[src/rtl/shifter_pkg.sv]
// Shared definitions for the normalizer / barrel-shifter datapath.
// Direction encodings match the barrel shifter's lr control.
package shifter_pkg;

  localparam int WIDTH = 32;
  localparam int SHW   = 5;

  localparam logic DIR_LEFT  = 1'b0;
  localparam logic DIR_RIGHT = 1'b1;

  typedef struct packed {
    logic [WIDTH-1:0] data;
    logic [SHW-1:0]   amt;
    logic             dir;
    logic             zero;
  } norm_result_t;

  function automatic logic [WIDTH-1:0] bit_reverse(input logic [WIDTH-1:0] v);
    logic [WIDTH-1:0] r;
    r = '0;
    for (int i = 0; i < WIDTH; i++) r[i] = v[WIDTH-1-i];
    return r;
  endfunction

endpackage

[src/rtl/lzc_32.sv]
// Combinational leading-zero counter: count of zeros above the highest set bit.
// An all-zero input reports cnt_o=0 with zero_o=1.
module lzc_32
  import shifter_pkg::*;
(
  input  logic [WIDTH-1:0] data_i,
  output logic [SHW-1:0]   cnt_o,
  output logic             zero_o
);

  // Scanning upward lets the highest set bit win the priority.
  always_comb begin
    cnt_o = '0;
    for (int i = 0; i < WIDTH; i++) begin
      if (data_i[i]) cnt_o = SHW'(WIDTH - 1 - i);
    end
  end

  assign zero_o = ~|data_i;

endmodule

[src/rtl/shift_normalizer_32b.sv]
// Two-stage normalizer: stage A holds the word and counts zeros, stage B shifts
// it and holds the result; valid/ready on both sides with full throughput.
module shift_normalizer_32b
  import shifter_pkg::*;
#(
  parameter int WIDTH = 32,
  parameter int SHW   = 5
) (
  input  logic             clk,
  input  logic             rst_n,
  input  logic             in_valid,
  output logic             in_ready,
  input  logic [WIDTH-1:0] in_data,
  input  logic             dir,
  output logic             out_valid,
  input  logic             out_ready,
  output logic [WIDTH-1:0] out_data,
  output logic [SHW-1:0]   shft_amt,
  output logic             out_dir,
  output logic             zero
);

  logic             a_valid_q, a_valid_d;
  logic [WIDTH-1:0] a_data_q, a_data_d;
  logic             a_dir_q, a_dir_d;
  logic             b_valid_q, b_valid_d;
  norm_result_t     res_q, res_d;

  logic [WIDTH-1:0] lzc_in;
  logic [SHW-1:0]   cnt;
  logic             all_zero;
  logic             b_load;

  // Trailing zeros of a word are the leading zeros of its mirror image.
  assign lzc_in = (a_dir_q == DIR_RIGHT) ? bit_reverse(a_data_q) : a_data_q;

  lzc_32 u_lzc (
    .data_i (lzc_in),
    .cnt_o  (cnt),
    .zero_o (all_zero)
  );

  logic [WIDTH-1:0] lvl [SHW+1];
  assign lvl[0] = a_data_q;

  generate
    for (genvar gi = 0; gi < SHW; gi++) begin : g_shift
      assign lvl[gi+1] = !cnt[gi]                ? lvl[gi] :
                         (a_dir_q == DIR_RIGHT)  ? (lvl[gi] >> (1 << gi)) :
                                                   (lvl[gi] << (1 << gi));
    end
  endgenerate

  assign b_load   = !b_valid_q || out_ready;
  assign in_ready = !a_valid_q || b_load;

  always_comb begin
    a_valid_d = a_valid_q;
    a_data_d  = a_data_q;
    a_dir_d   = a_dir_q;
    b_valid_d = b_valid_q;
    res_d     = res_q;
    if (in_ready) begin
      a_valid_d = in_valid;
      if (in_valid) begin
        a_data_d = in_data;
        a_dir_d  = dir;
      end
    end
    // Result fields only change on a real load so a stalled output stays put.
    if (b_load) begin
      b_valid_d = a_valid_q;
      if (a_valid_q) begin
        res_d.data = lvl[SHW];
        res_d.amt  = cnt;
        res_d.dir  = a_dir_q;
        res_d.zero = all_zero;
      end
    end
  end

  always_ff @(posedge clk or negedge rst_n) begin
    if (!rst_n) begin
      a_valid_q <= 1'b0;
      a_data_q  <= '0;
      a_dir_q   <= DIR_LEFT;
      b_valid_q <= 1'b0;
      res_q     <= '0;
    end else begin
      a_valid_q <= a_valid_d;
      a_data_q  <= a_data_d;
      a_dir_q   <= a_dir_d;
      b_valid_q <= b_valid_d;
      res_q     <= res_d;
    end
  end

  assign out_valid = b_valid_q;
  assign out_data  = res_q.data;
  assign shft_amt  = res_q.amt;
  assign out_dir   = res_q.dir;
  assign zero      = res_q.zero;

endmodule

[config.mk]
export PLATFORM = asap7
export DESIGN_NAME = shift_normalizer_32b
export DESIGN_NICKNAME = d
export VERILOG_FILES = /design/src/rtl/shifter_pkg.sv /design/src/rtl/lzc_32.sv /design/src/rtl/shift_normalizer_32b.sv
export SDC_FILE = /design/constraint.sdc
export NUM_CORES = 1
export LEC_CHECK = 0
export BUFFER_PORTS_ARGS = -buffer_cell BUFx2_ASAP7_75t_R
export CORE_UTILIZATION = 45
export CORNER = BC
export CTS_CLUSTER_DIAMETER = 40
export DETAILED_ROUTE_END_ITERATION = 10
export MAX_ROUTING_LAYER = M5
export PLACE_DENSITY = 0.73
export SYNTH_ARGS = -nofsm -noshare
export SYNTH_HDL_FRONTEND = slang
export SYNTH_SLANG_ARGS = --single-unit
[constraint.sdc]
# times in ps, capacitances in fF
create_clock -name clk -period 430 [get_ports clk]
set_input_delay 43 -clock clk [delete_from_list [all_inputs] [get_ports clk]]
set_output_delay 43 -clock clk [all_outputs]
set_load 1 [all_outputs]
# Word level (Yosys, flattened, before mapping)
# Cells that the tools add are included.
dict set report word_totals {
  regBits 74
  in_bits 37
  elab_cells 59
}
dict set report classes {
  muxes 43
  reduce_logical 8
}
# operator count
set ops {}
lappend ops {{32-bit two-way mux} 11}
lappend ops {{5-bit two-way mux} 32}
lappend ops {{32-bit OR reduction} 1}
lappend ops {{2-bit AND reduction} 2}
lappend ops {{1-bit zero test} 3}
lappend ops {{1-bit logical OR} 2}

# Logic depth before layout (Yosys ltp)
# Gate-level depths: netlist of the first run.
dict set report depth {
  depth_word 42
  ltp_mapped 18
}

# Hierarchy
# Synthesis of the first run repeated with hierarchy kept, for this count alone.
dict set report hier_totals {
  hier_cells 1039
  area_unflattened_um2 124.003
}
# module n_inst cells_per_inst area_per_inst_um2 seq_area_each_um2
set modules_own_cells {}
lappend modules_own_cells {shift_normalizer_32b 1 964 117.311 28.052}
lappend modules_own_cells {lzc_32 1 75 6.692 0.000}

# Worst setup path after synthesis of the first run
# OpenSTA, ideal clock, no wires.
dict set report synth_path {
  path_type {register -> register}
  from {reg a_dir_q}
  to {reg res_q, in the netlist out_data[21]}
  setup_time_ps 14.7
  arrival_time_ps 352.1
  required_time_ps 415.3
  slack_ps 63.3
  stages_incl_launch_ff 18
  synth_period_minus_slack_ps 366.7
  cell_sequence {DFFASRHQNx1 BUFx6f AND2x2 AO32x1 OAI21x1 AO221x1 AO21x1 AO21x1 AO21x1 AO21x2 NAND2x1 BUFx3 BUFx2 AO222x2 OA221x2 AOI22x1 AO221x1 OA21x2}
}
dict set report synth_via {
  elab_chain_len 42
  word_cells_on_any_way 43
  classes_between {mux (43)}
}
# item line_no
set synth_lines {}
lappend synth_lines {{start: declaration} shift_normalizer_32b.sv:25} ;# logic a_dir_q, a_dir_d;
lappend synth_lines {{start signal: assignment} shift_normalizer_32b.sv:92} ;# a_dir_q <= a_dir_d;
lappend synth_lines {{32-bit two-way mux} shift_normalizer_32b.sv:35} ;# assign lzc_in = (a_dir_q == DIR_RIGHT) ? bit_reverse(a_data_q) : a_data_q;
lappend synth_lines {{5-bit two-way mux (32 in series)} lzc_32.sv:15} ;# if (data_i[i]) cnt_o = SHW'(WIDTH - 1 - i);
lappend synth_lines {{32-bit two-way mux} shift_normalizer_32b.sv:48} ;# assign lvl[gi+1] = !cnt[gi] ? lvl[gi] :
lappend synth_lines {{32-bit two-way mux} shift_normalizer_32b.sv:49} ;# (a_dir_q == DIR_RIGHT) ? (lvl[gi] >> (1 << gi)) :
lappend synth_lines {{32-bit two-way mux} shift_normalizer_32b.sv:48}
lappend synth_lines {{32-bit two-way mux} shift_normalizer_32b.sv:49}
lappend synth_lines {{32-bit two-way mux} shift_normalizer_32b.sv:48}
lappend synth_lines {{32-bit two-way mux} shift_normalizer_32b.sv:49}
lappend synth_lines {{32-bit two-way mux} shift_normalizer_32b.sv:48}
lappend synth_lines {{32-bit two-way mux} shift_normalizer_32b.sv:49}
lappend synth_lines {{32-bit two-way mux (*)} shift_normalizer_32b.sv:48}
lappend synth_lines {{end signal: assignment} shift_normalizer_32b.sv:94} ;# res_q <= res_d;
lappend synth_lines {{end: declaration} shift_normalizer_32b.sv:27} ;# norm_result_t res_q, res_d;
# Every way passes the cells marked *; elsewhere a longest branch is shown, timed or not.
# A chain may end at the register's enable or synchronous reset.

# Worst setup path after layout of the first run
# Ends and elaborated chain as after synthesis.

==> results of run 1 <==
==> worst register-to-register path: stages (launching register included) <==
cell and delay, ps:
DFFASRHQNx1 58, BUFx6f 26, AND2x2 27, AO21x1 17, AND4x1 26, OAI21x1 9
AO21x2 20, AO21x2 25, OA21x2 37, BUFx3 31, AOI21x1 21, AO21x1 19
OAI21x1 12, OA221x2 30, AOI22x1 11, AO221x1 22, OA21x2 16
==> area by class of cell <==
type,instances,area share
clock buffers,12,0.0105
well taps,118,0.0269
multi-input cells,756,0.613
repair buffers,121,0.0779
inverters,74,0.0254
tie cells,74,0.0253
flip-flops and latches,74,0.219
clock inverters,4,0.00239
==> worst max-delay path by stage <==
stage	slack, ps	to	cells past startpoint
2_1_floorplan	63	out_data[21]	17
3_3_place_gp	21	out_data[7]	15
3_5_place_dp	19	out_data[7]	15
4_1_cts	16	out_data[7]	15
5_1_grt	0.7	out_data[28]	16
6_report	8	out_data[21]	16
==> kinds of logic after synthesis <==
| family | count (synthesis) |
|---|---|
| AO/OA/AOI/OAI | 453 |
| flip-flops | 74 |
| AND/OR/NAND/NOR | 303 |
| buffers and inverters | 170 |
| other | 1 |
==> sequential cells by signal (all words and copies together), names as in the netlist <==
register / flops
a_data_q: 32
a_dir_q: 1
a_valid_q: 1
out_data: 32
out_dir: 1
out_valid: 1
shft_amt: 5
zero: 1
==> per-layer routing <==
layer,up-vias,wire length [um],GRT usage
M1,3796,-,-
M2,5512,1150,0.274
M3,767,1460,0.219
M4,54,340,0.0223
M5,0,46,0.0130
M6,0,0,-
M7,-,0,-
==> cell usage after synthesis (4+ instances only) <==
library cell    n  area (um2)
OR4x1           7       0.714
AO22x1         14        1.84
OR3x1          35        3.06
BUFx2          81        5.90
AOI22x1         4       0.583
AO32x1         15        1.75
NOR2x1         60        5.25
NAND2x1        35        3.06
AO21x1        156        13.6
OA21x2         66        6.74
AND2x2         83        7.26
AND3x1         42        3.67
AO21x2          5       0.510
INVx1          74        3.24
BUFx3          10       0.875
AO221x1        28        4.08
OA31x2          4       0.875
AND4x1         10        1.02
DFFASRHQNx1    74        28.1
AO222x2         5       0.875
OA22x2          9        1.31
OR2x2          23        2.01
AOI21x1        27        3.15
OAI21x1        22        2.57
OA211x2        75        8.75
AO211x2         5        1.17
AOI211x1        8        1.40
==> report_power, final <==
group / total, mW / internal, mW / switching, mW
Clock: 0.177 / 0.0787 / 0.0981
Combinational: 1.27 / 0.628 / 0.647
Sequential: 0.380 / 0.331 / 0.0490
Total: 1.83 / 1.04 / 0.794
==> results.rst, run 1 <==
.. list-table::
   :header-rows: 1

   * - Metric
     - Value
   * - Remaining global-route overflow
     - 0
   * - Least setup slack across all paths after layout
     - 8.26 ps
   * - RePlAce Congestion
     - between 0.6 and 0.7
   * - CTS Hold Buffers Added
     - 1
   * - Std-Cell Core Area
     - 256 um2
   * - Post-layout utilization of the core
     - 0.499
   * - Fraction of layout cells with a size suffix above 1
     - 0.379
   * - Number of I/O port buffers
     - 77
   * - Worst slew margin
     - 0.448
   * - Number of fill cells
     - around 1400
   * - Cell with the largest stage delay on the worst path
     - DFFASRHQNx1
   * - Worst vdd ir
     - 5.18 mV
   * - Setup-failing EPs final
     - 0
   * - Total clock sinks
     - 74
   * - Critical hold path startpoint
     - in_valid
   * - Total non-filler cell area in the finished layout
     - roughly 130 um2
   * - Synth Flop Type
     - DFFASRHQNx1
   * - First element of the critical path
     - a_dir_q
   * - WP buf/inv
     - 2
   * - Endpoint of the most critical register-to-register path
     - out_data[21]
   * - Crit start category
     - register
   * - Max-cap violation count
     - 0
   * - Global-route usage over all layers
     - 0.142
   * - Area fraction in compound gates after synthesis
     - 0.437
   * - Simple-gate area share of the yosys netlist
     - 0.232
   * - Highest-count cells in the layout ignoring fill and taps
     - AO21x1 (156), AND2x2 (83), BUFx2 (79)
   * - Asr flop ratio synth
     - 1.00
   * - Wirelength per Cell
     - 2.42 um
   * - Final hold slack
     - 2.91 ps
   * - CTS tree
     - done
   * - Cell variety after synth
     - 41
   * - Count of boundary I/O pins
     - 78
   * - Hold Crit Endpoint
     - a_valid_q
   * - Tmin final
     - between 400 and 500 ps
   * - Slew @ Worst Pin
     - roughly 180 ps
   * - Growth of design area from synthesis to finish
     - 9.09%
   * - Share of the cycle needed by the critical path after routing
     - 0.981
   * - Setup slack of the most critical reg-to-reg path
     - 8 ps
   * - Floorplan die area
     - 329 um2
   * - Global-route wire length before repair
     - 4.65 mm
   * - Delay of the slowest critical-path stage
     - 58 ps
   * - HP Class
     - primary input to register
   * - Drt total wl
     - 2.99 mm
   * - Worst path cell trace
     - BUFx6f -> AND2x2 -> AO21x1 -> AND4x1 -> OAI21x1 -> AO21x2 -> AO21x2 -> OA21x2 -> BUFx3 -> AOI21x1 -> AO21x1 -> OAI21x1 -> OA221x2 -> AOI22x1 -> AO221x1 -> OA21x2
   * - Worst Hold Depth
     - 3
   * - TritonCTS buffer count
     - 9
   * - Worst-Skew Late Latency
     - 49 ps
   * - Area taken by flip-flops and latches
     - 28.1 um2
   * - Netlist area before placement
     - approximately 120 um2
   * - Remaining antenna violation count after routing
     - 0
   * - CP Data Arrival Time
     - 456 ps
   * - Die height
     - about 18 um
   * - Crit path max-delay family
     - compound AO/OA/AOI/OAI gates
   * - Post-place setup slack
     - 18.7 ps
   * - Dominant combinational cell family by area after synthesis
     - compound AO/OA/AOI/OAI gates
   * - Endpoint class of the critical path
     - register
   * - Classification of the worst setup path
     - register to register
   * - Register clock-pin slew on the reported worst setup and hold paths
     - 19 ps
   * - Worst Skew
     - between 4 and 5 ps
   * - Total chip power
     - 1.83 mW
   * - Avg Vias per Cell
     - 8.21
   * - Sequential share of the synthesized area
     - 0.239
   * - Starting utilization of the core area
     - 0.458
   * - Worst-case clock buffer depth
     - 2
   * - Number of max-slew violations in the final report
     - 0
   * - Result of the run
     - finished, final reports clean
   * - Required time of the critical path
     - 464 ps
   * - Post-CTS setup buffer count
     - 0
   * - Yosys warning count
     - 1
   * - Synthesized area divided by synthesized cell count
     - 0.117 um2
   * - Horizontal extent of the die
     - approximately 18 um
   * - Static leakage
     - 69.8 nW
   * - First-pass DRT Iterations
     - 4
   * - Maximum operating frequency
     - 2370 MHz
   * - Number of placed cells counting well taps
     - between 1000 and 1500
   * - Post-synthesis share of cell area spent on full adders, half adders and majority gates
     - 0
   * - Drt drc
     - 0
   * - Largest net degree at the start of global routing
     - 51
   * - Final hold viol count
     - 0
   * - Number of global-route vias before repair
     - 8729
   * - Antenna diode instance count
     - 0
   * - Number of cells in the finished layout apart from fillers
     - 1233
   * - Detailed router's first-iteration violation count
     - 297
   * - H-tree depth
     - 3
   * - Nets
     - 1147
   * - Number of vias after detailed routing
     - 10100
   * - Power Dens Cells
     - 14300 nW/um2
   * - Final setup TNS
     - 0 ps
   * - Cell count after synthesis
     - 1001
   * - Area occupied by multi-input gates
     - 78.4 um2
   * - Commonest non-fill, non-tap cell in the layout
     - AO21x1
   * - Unrepaired setup endpoints after global routing
     - no
   * - Placed wire-length estimate
     - approximately 2.3 mm
   * - Maximum fanout count along the critical path
     - 27
   * - Flip-flop and latch count after synthesis
     - 74
   * - Post-CTS Resized
     - 0
   * - Area after DPL
     - 126 um2
   * - FP Rows
     - 59
   * - CTS root buf
     - BUFx4
   * - Depth of the worst register-to-register path
     - 16
   * - Post-synthesis xor/xnor area fraction
     - 0
   * - Launch instance of the worst register-to-register path
     - a_dir_q
Note: power is estimated with default switching activity, not from simulation.
==> inputs of run 2 (changes only) <==
--- a/config.mk
+++ b/config.mk
@@ -12,6 +12,7 @@
 export DETAILED_ROUTE_END_ITERATION = 10
 export MAX_ROUTING_LAYER = M5
 export PLACE_DENSITY = 0.73
+export REMOVE_ABC_BUFFERS = 1
 export SYNTH_ARGS = -nofsm -noshare
 export SYNTH_HDL_FRONTEND = slang
 export SYNTH_SLANG_ARGS = --single-unit
==> results.rst, run 2 (synthesized netlist as in run 1, its figures left out) <==
.. list-table::
   :header-rows: 1

   * - Metric
     - Value
   * - Final hold viol count
     - 0 (unchanged)
   * - Number of global-route vias before repair
     - 8709 (was 8729)
   * - Static leakage
     - 70.1 nW (was 69.8 nW)
   * - Number of max-slew violations in the final report
     - 0 (unchanged)
   * - Total clock sinks
     - 74 (unchanged)
   * - Largest net degree at the start of global routing
     - 69 (was 51)
   * - M4 wire len
     - 325 um (was 340 um)
   * - Worst Skew
     - 4.39 ps (was 4.23 ps)
   * - Drt total wl
     - 2.92 mm (was 2.99 mm)
   * - Delay of the slowest critical-path stage
     - 52 ps (was 58 ps)
   * - Maximum operating frequency
     - 2400 MHz (was 2370 MHz)
   * - Unrepaired setup endpoints after global routing
     - no (unchanged)
   * - Maximum fanout count along the critical path
     - 17 (was 27)
   * - Crit path max-delay family
     - compound AO/OA/AOI/OAI gates (unchanged)
   * - Worst slew margin
     - 0.418 (was 0.448)
   * - Endpoint class of the critical path
     - register (unchanged)
   * - Std-Cell Core Area
     - 256 um2 (unchanged)
   * - Fraction of layout cells with a size suffix above 1
     - 0.380 (was 0.379)
   * - Worst vdd ir
     - 4.82 mV (was 5.18 mV)
   * - Classification of the worst setup path
     - register to register (unchanged)
   * - Antenna diode instance count
     - 0 (unchanged)
   * - Worst-case clock buffer depth
     - 2 (unchanged)
   * - RePlAce Congestion
     - 0.706 (was 0.692)
   * - Final setup TNS
     - 0 ps (unchanged)
   * - First-pass DRT Iterations
     - 4 (unchanged)
   * - Wirelength per Cell
     - 2.37 um (was 2.42 um)
   * - Remaining global-route overflow
     - 0 (unchanged)
   * - Routed wl M3
     - 1.44 mm (was 1.46 mm)
   * - CP Data Arrival Time
     - 461 ps (was 456 ps)
   * - Area after DPL
     - 126 um2 (about the same)
   * - Avg Vias per Cell
     - 8.08 (was 8.21)
   * - H-tree depth
     - 3 (unchanged)
   * - Number of vias after detailed routing
     - 9972 (was 10100)
   * - Final hold slack
     - 3.29 ps (was 2.91 ps)
   * - Wire length the detailed router placed on M2
     - 1.10 mm (was 1.15 mm)
   * - CTS tree
     - done (unchanged)
   * - Cell with the largest stage delay on the worst path
     - DFFASRHQNx1 (unchanged)
   * - Power Dens Cells
     - 14400 nW/um2 (was 14300 nW/um2)
   * - Growth of design area from synthesis to finish
     - 9.21% (was 9.09%)
   * - Starting utilization of the core area
     - 0.458 (unchanged)
   * - Nets
     - 1148 (was 1147)
   * - FP Rows
     - 59 (unchanged)
   * - Detailed router's first-iteration violation count
     - 432 (was 297)
   * - Commonest non-fill, non-tap cell in the layout
     - AO21x1 (unchanged)
   * - Post-layout utilization of the core
     - 0.500 (was 0.499)
   * - Total non-filler cell area in the finished layout
     - 128 um2 (about the same)
   * - Result of the run
     - finished, final reports clean (unchanged)
   * - Placed wire-length estimate
     - 2.24 mm (was 2.29 mm)
   * - CTS root buf
     - BUFx4 (unchanged)
   * - Remaining antenna violation count after routing
     - 0 (unchanged)
   * - Highest-count cells in the layout ignoring fill and taps
     - AO21x1 (156), AND2x2 (83), BUFx2 (79) (unchanged)
   * - HP Class
     - primary input to register (unchanged)
   * - Drt drc
     - 0 (unchanged)
   * - Register clock-pin slew on the reported worst setup and hold paths
     - 20 ps (was 19 ps)
   * - WP buf/inv
     - 2 (unchanged)
   * - Max-cap violation count
     - 0 (unchanged)
   * - Path length in cells of the critical path
     - 16 (unchanged)
   * - Die height
     - 18.1 um (unchanged)
   * - Global-route wire length before repair
     - 4.55 mm (was 4.65 mm)
   * - Worst-Skew Late Latency
     - 50 ps (was 49 ps)
   * - Crit start category
     - register (unchanged)
   * - Required time of the critical path
     - 473 ps (was 464 ps)
   * - Count of boundary I/O pins
     - 78 (unchanged)
   * - Number of I/O port buffers
     - 77 (unchanged)
   * - Floorplan die area
     - 329 um2 (unchanged)
   * - Worst path cell trace
     - BUFx3 -> AND2x2 -> AO21x1 -> AND4x1 -> OAI21x1 -> AO21x2 -> AO21x2 -> BUFx3 -> OA211x2 -> OR2x2 -> AO21x1 -> OA211x2 -> OR3x1 -> AO222x2 -> AND2x2 -> AO221x1 (was BUFx6f -> AND2x2 -> AO21x1 -> AND4x1 -> OAI21x1 -> AO21x2 -> AO21x2 -> OA21x2 -> BUFx3 -> AOI21x1 -> AO21x1 -> OAI21x1 -> OA221x2 -> AOI22x1 -> AO221x1 -> OA21x2)
   * - Global-route usage over all layers
     - 0.139 (was 0.142)
   * - Horizontal extent of the die
     - 18.1 um (unchanged)
   * - TritonCTS buffer count
     - 9 (unchanged)
   * - Setup-failing EPs final
     - 0 (unchanged)
   * - Worst Hold Depth
     - 2 (was 3)
   * - Slew @ Worst Pin
     - 186 ps (was 177 ps)
   * - Share of the cycle needed by the critical path after routing
     - 0.971 (was 0.981)
   * - Tmin final
     - 417 ps (was 422 ps)
   * - Depth of the worst register-to-register path
     - 16 (unchanged)
==> run 2: final timing paths <==
path	slack (ps)	to	startpoint
worst max-delay path	13	out_data[28]	a_dir_q
worst min-delay path	3	a_data_q[14]	in_data[14]
worst max register to register	13	out_data[28]	a_dir_q
worst min register to register	39	out_data[22]	out_data[22]
max in group asynchronous	353	a_data_q[18]	rst_n
min in group asynchronous	7	out_data[11]	rst_n
==> run 2: what timing repair did <==
item	in CTS	in global routing
hold buffers	1	0
gates resized for setup	0	0
setup buffers	0	0
hold endpoints to repair	1	0
==> run 2: per-layer routing <==
layer / GRT usage / up-vias / part of all wire
M7: - / - / 0
M1: - / 3798 / -
M5: 0.0228 / 0 / 0.023
M2: 0.263 / 5371 / 0.38
M3: 0.214 / 748 / 0.49
M6: - / 0 / 0
M4: 0.0197 / 55 / 0.11
==> run 2: report_power, final <==
part | internal (mW) | leakage, nW | switching (mW)
sequential | 0.331 | 8.57 | 0.0504
combinational | 0.630 | 60.0 | 0.642
clock | 0.0982 | 1.50 | 0.0954
total | 1.06 | 70.1 | 0.788
==> run 2: final cells by class <==
class                           instances  area [um2]
Multi-Input combinational cell        756        78.4
Clock buffer                           13        1.63
Sequential cell                        74        28.1
Clock inverter                          3       0.233
Timing Repair Buffer                  122        9.89
Tap cell                              118        3.44
Fill cell                            1449         128
Tie cell                               74        3.24
Inverter                               74        3.25
==> run 2: per-stage QoR <==
stage / power [mW] / instances / setup WS [ps]
CTS: 1.84 / 1234 / 20.5
floorplan: 1.44 / 978 / -640
detailed placement: 1.65 / 1217 / 24.8
global placement: 1.64 / 1217 / 29.5
global route: 1.91 / 1234 / 6.53
finish: 1.85 / 1234 / 12.7
==> run 2: worst register-to-register path, stage delays in order, from the launching register on <==
cell	delay, ps
DFFASRHQNx1	52
BUFx3	29
AND2x2	26
AO21x1	17
AND4x1	26
OAI21x1	10
AO21x2	20
AO21x2	19
BUFx3	19
OA211x2	28
OR2x2	21
AO21x1	20
OA211x2	27
OR3x1	28
AO222x2	33
AND2x2	15
AO221x1	21
==> inputs of run 3 (changes only) <==
--- a/config.mk
+++ b/config.mk
@@ -11,7 +11,7 @@
 export CTS_CLUSTER_DIAMETER = 40
 export DETAILED_ROUTE_END_ITERATION = 10
 export MAX_ROUTING_LAYER = M5
-export PLACE_DENSITY = 0.73
+export PLACE_DENSITY = 0.68
 export REMOVE_ABC_BUFFERS = 1
 export SYNTH_ARGS = -nofsm -noshare
 export SYNTH_HDL_FRONTEND = slang
==> results.rst, run 3 (synthesized netlist as in run 1, its figures left out) <==
.. list-table::
   :header-rows: 1

   * - Metric
     - Value
   * - Final hold slack
     - 2.99 ps (was 3.29 ps)
   * - Final setup TNS
     - 0 ps (unchanged)
   * - Worst slew margin
     - 0.406 (was 0.418)
   * - Register clock-pin slew on the reported worst setup and hold paths
     - 20 ps (about the same)
   * - First element of the critical path
     - a_dir_q (unchanged)
   * - Number of max-slew violations in the final report
     - 0 (unchanged)
   * - Number of global-route vias before repair
     - 8712 (was 8709)
   * - Worst vdd ir
     - 5.44 mV (was 4.82 mV)
   * - Unrepaired setup endpoints after global routing
     - no (unchanged)
   * - Die height
     - 18.1 um (unchanged)
   * - Launch instance of the worst register-to-register path
     - a_dir_q (unchanged)
   * - Cell-internal power
     - 1.04 mW (was 1.06 mW)
   * - Cell with the largest stage delay on the worst path
     - DFFASRHQNx1 (unchanged)
   * - Commonest non-fill, non-tap cell in the layout
     - AO21x1 (unchanged)
   * - Total clock sinks
     - 74 (unchanged)
   * - Number of fill cells
     - 1432 (was 1449)
   * - Std-Cell Core Area
     - 256 um2 (unchanged)
   * - Clock Power Share
     - 0.096 (was 0.105)
   * - Number of vias after detailed routing
     - 10100 (was 9972)
   * - Tmin final
     - 422 ps (was 417 ps)
   * - Classification of the worst setup path
     - register to register (unchanged)
   * - RePlAce Congestion
     - 0.710 (was 0.706)
   * - Total non-filler cell area in the finished layout
     - 128 um2 (about the same)
   * - Result of the run
     - finished, final reports clean (unchanged)
   * - Avg Vias per Cell
     - 8.16 (was 8.08)
   * - Max-cap violation count
     - 0 (unchanged)
   * - HP Class
     - primary input to register (unchanged)
   * - Detailed router's first-iteration violation count
     - 274 (was 432)
   * - Starting utilization of the core area
     - 0.458 (unchanged)
   * - Wirelength per Cell
     - 2.44 um (was 2.37 um)
   * - Horizontal extent of the die
     - 18.1 um (unchanged)
   * - Setup-failing EPs final
     - 0 (unchanged)
   * - Endpoint class of the critical path
     - register (unchanged)
   * - Global-route wire length before repair
     - 4.61 mm (was 4.55 mm)
   * - Nets
     - 1147 (was 1148)
   * - CTS tree
     - done (unchanged)
   * - First-pass DRT Iterations
     - 6 (was 4)
   * - Total chip power
     - 1.83 mW (was 1.85 mW)
   * - TritonCTS buffer count
     - 9 (unchanged)
   * - Required time of the critical path
     - 476 ps (was 473 ps)
   * - FP Rows
     - 59 (unchanged)
   * - Sequential cell fraction of total power
     - 0.208 (was 0.207)
   * - Delay of the slowest critical-path stage
     - 50 ps (was 52 ps)
   * - Critical hold path startpoint
     - in_data[28] (was in_data[14])
   * - Post-layout utilization of the core
     - 0.499 (was 0.500)
   * - Worst-Skew Late Latency
     - 50 ps (about the same)
   * - Floorplan die area
     - 329 um2 (unchanged)
   * - Area taken by flip-flops and latches
     - 28.1 um2 (unchanged)
   * - Static leakage
     - 69.9 nW (was 70.1 nW)
   * - Fraction of layout cells with a size suffix above 1
     - 0.380 (about the same)
   * - Worst Skew
     - 3.56 ps (was 4.39 ps)
   * - Number of I/O port buffers
     - 77 (unchanged)
   * - Area after DPL
     - 126 um2 (about the same)
   * - Placed wire-length estimate
     - 2.26 mm (was 2.24 mm)
   * - Worst path cell trace
     - BUFx10 -> AND2x2 -> OA21x2 -> OR3x1 -> AO21x1 -> AO21x2 -> AO21x2 -> BUFx3 -> OA211x2 -> OR2x2 -> AO21x1 -> OA211x2 -> OR3x1 -> AO222x2 -> AND2x2 -> AO221x1 (was BUFx3 -> AND2x2 -> AO21x1 -> AND4x1 -> OAI21x1 -> AO21x2 -> AO21x2 -> BUFx3 -> OA211x2 -> OR2x2 -> AO21x1 -> OA211x2 -> OR3x1 -> AO222x2 -> AND2x2 -> AO221x1)
   * - H-tree depth
     - 3 (unchanged)
   * - Fraction of power spent switching nets
     - 0.434 (was 0.426)
   * - CP Data Arrival Time
     - 468 ps (was 461 ps)
   * - Drt total wl
     - 3.00 mm (was 2.92 mm)
   * - Area occupied by multi-input gates
     - 78.4 um2 (about the same)
   * - Combinational cell fraction of total power
     - 0.696 (was 0.689)
   * - Final hold viol count
     - 0 (unchanged)
   * - Worst-case clock buffer depth
     - 2 (unchanged)
   * - Maximum fanout count along the critical path
     - 51 (was 17)
   * - Share of the cycle needed by the critical path after routing
     - 0.981 (was 0.971)
   * - Maximum operating frequency
     - 2370 MHz (was 2400 MHz)
   * - Growth of design area from synthesis to finish
     - 9.12% (was 9.21%)
   * - Remaining antenna violation count after routing
     - 0 (unchanged)
   * - Global-route usage over all layers
     - 0.142 (was 0.139)
   * - Remaining global-route overflow
     - 0 (unchanged)
   * - CTS root buf
     - BUFx4 (unchanged)
   * - Power Dens Cells
     - 14300 nW/um2 (was 14400 nW/um2)
   * - Drt drc
     - 0 (unchanged)
   * - Count of boundary I/O pins
     - 78 (unchanged)
   * - Crit start category
     - register (unchanged)
   * - Slew @ Worst Pin
     - 190 ps (was 186 ps)
   * - Largest net degree at the start of global routing
     - 56 (was 69)
   * - Antenna diode instance count
     - 0 (unchanged)
   * - Power spent charging and discharging nets
     - 0.796 mW (was 0.788 mW)
   * - Highest-count cells in the layout ignoring fill and taps
     - AO21x1 (156), AND2x2 (83), BUFx2 (80) (was AO21x1 (156), AND2x2 (83), BUFx2 (79))
## run 3: final timing paths
path / endpoint / depth (start not counted) / slack [ps]
setup reg to reg: out_data[28] / 16 / 8
setup / recovery: out_data[28] / 16 / 8
hold reg to reg: out_data[22] / 1 / 40
hold / removal: a_data_q[28] / 2 / 3
max in group asynchronous: a_data_q[15] / 2 / 326
min in group asynchronous: out_data[11] / 1 / 22
## run 3: layer usage
metal | global-route usage | routed length, um
M2 | 0.268 | 1160
M3 | 0.221 | 1470
M4 | 0.0221 | 313
M5 | 0.0177 | 59
M6 | - | 0
M7 | - | 0
## run 3: worst max-delay path: cells and delay by family, from the launching register on
family          cells  cell delay [ps]
compound gates      9              197
buf+inv             2               50
flops               1               50
simple gates        5              108
## run 3: power by group through the flow
stage          Sequential, mW  Clock, mW  Combinational [mW]
6_report                0.381      0.177                1.28
3_5_place_dp            0.388          0                1.26
4_1_cts                 0.381      0.180                1.26
3_3_place_gp            0.388          0                1.26
5_1_grt                 0.385      0.189                1.32
2_1_floorplan           0.399          0                1.04
## run 3: per-stage QoR
stage          setup slack, ps  instances
3_3_place_gp              18.0       1214
4_1_cts                   11.7       1231
5_1_grt                 0.0892       1233
6_report                  8.02       1233
2_1_floorplan             -640        978
3_5_place_dp              15.2       1214
## run 3: timing repair
action                                 in CTS  in global routing
endpoints found under the hold margin       1                  1
setup endpoints to repair                   0                 14
gates resized for setup                     0                  4
setup buffers                               0                  1
hold buffers                                1                  1
## run 3: final cells by class
type                            count  share of cell area
Multi-Input combinational cell    756               0.613
Tap cell                          118              0.0269
Tie cell                           74              0.0253
Timing Repair Buffer              121              0.0780
Clock buffer                       12              0.0105
Inverter                           74              0.0254
Sequential cell                    74               0.219
Clock inverter                      4             0.00239
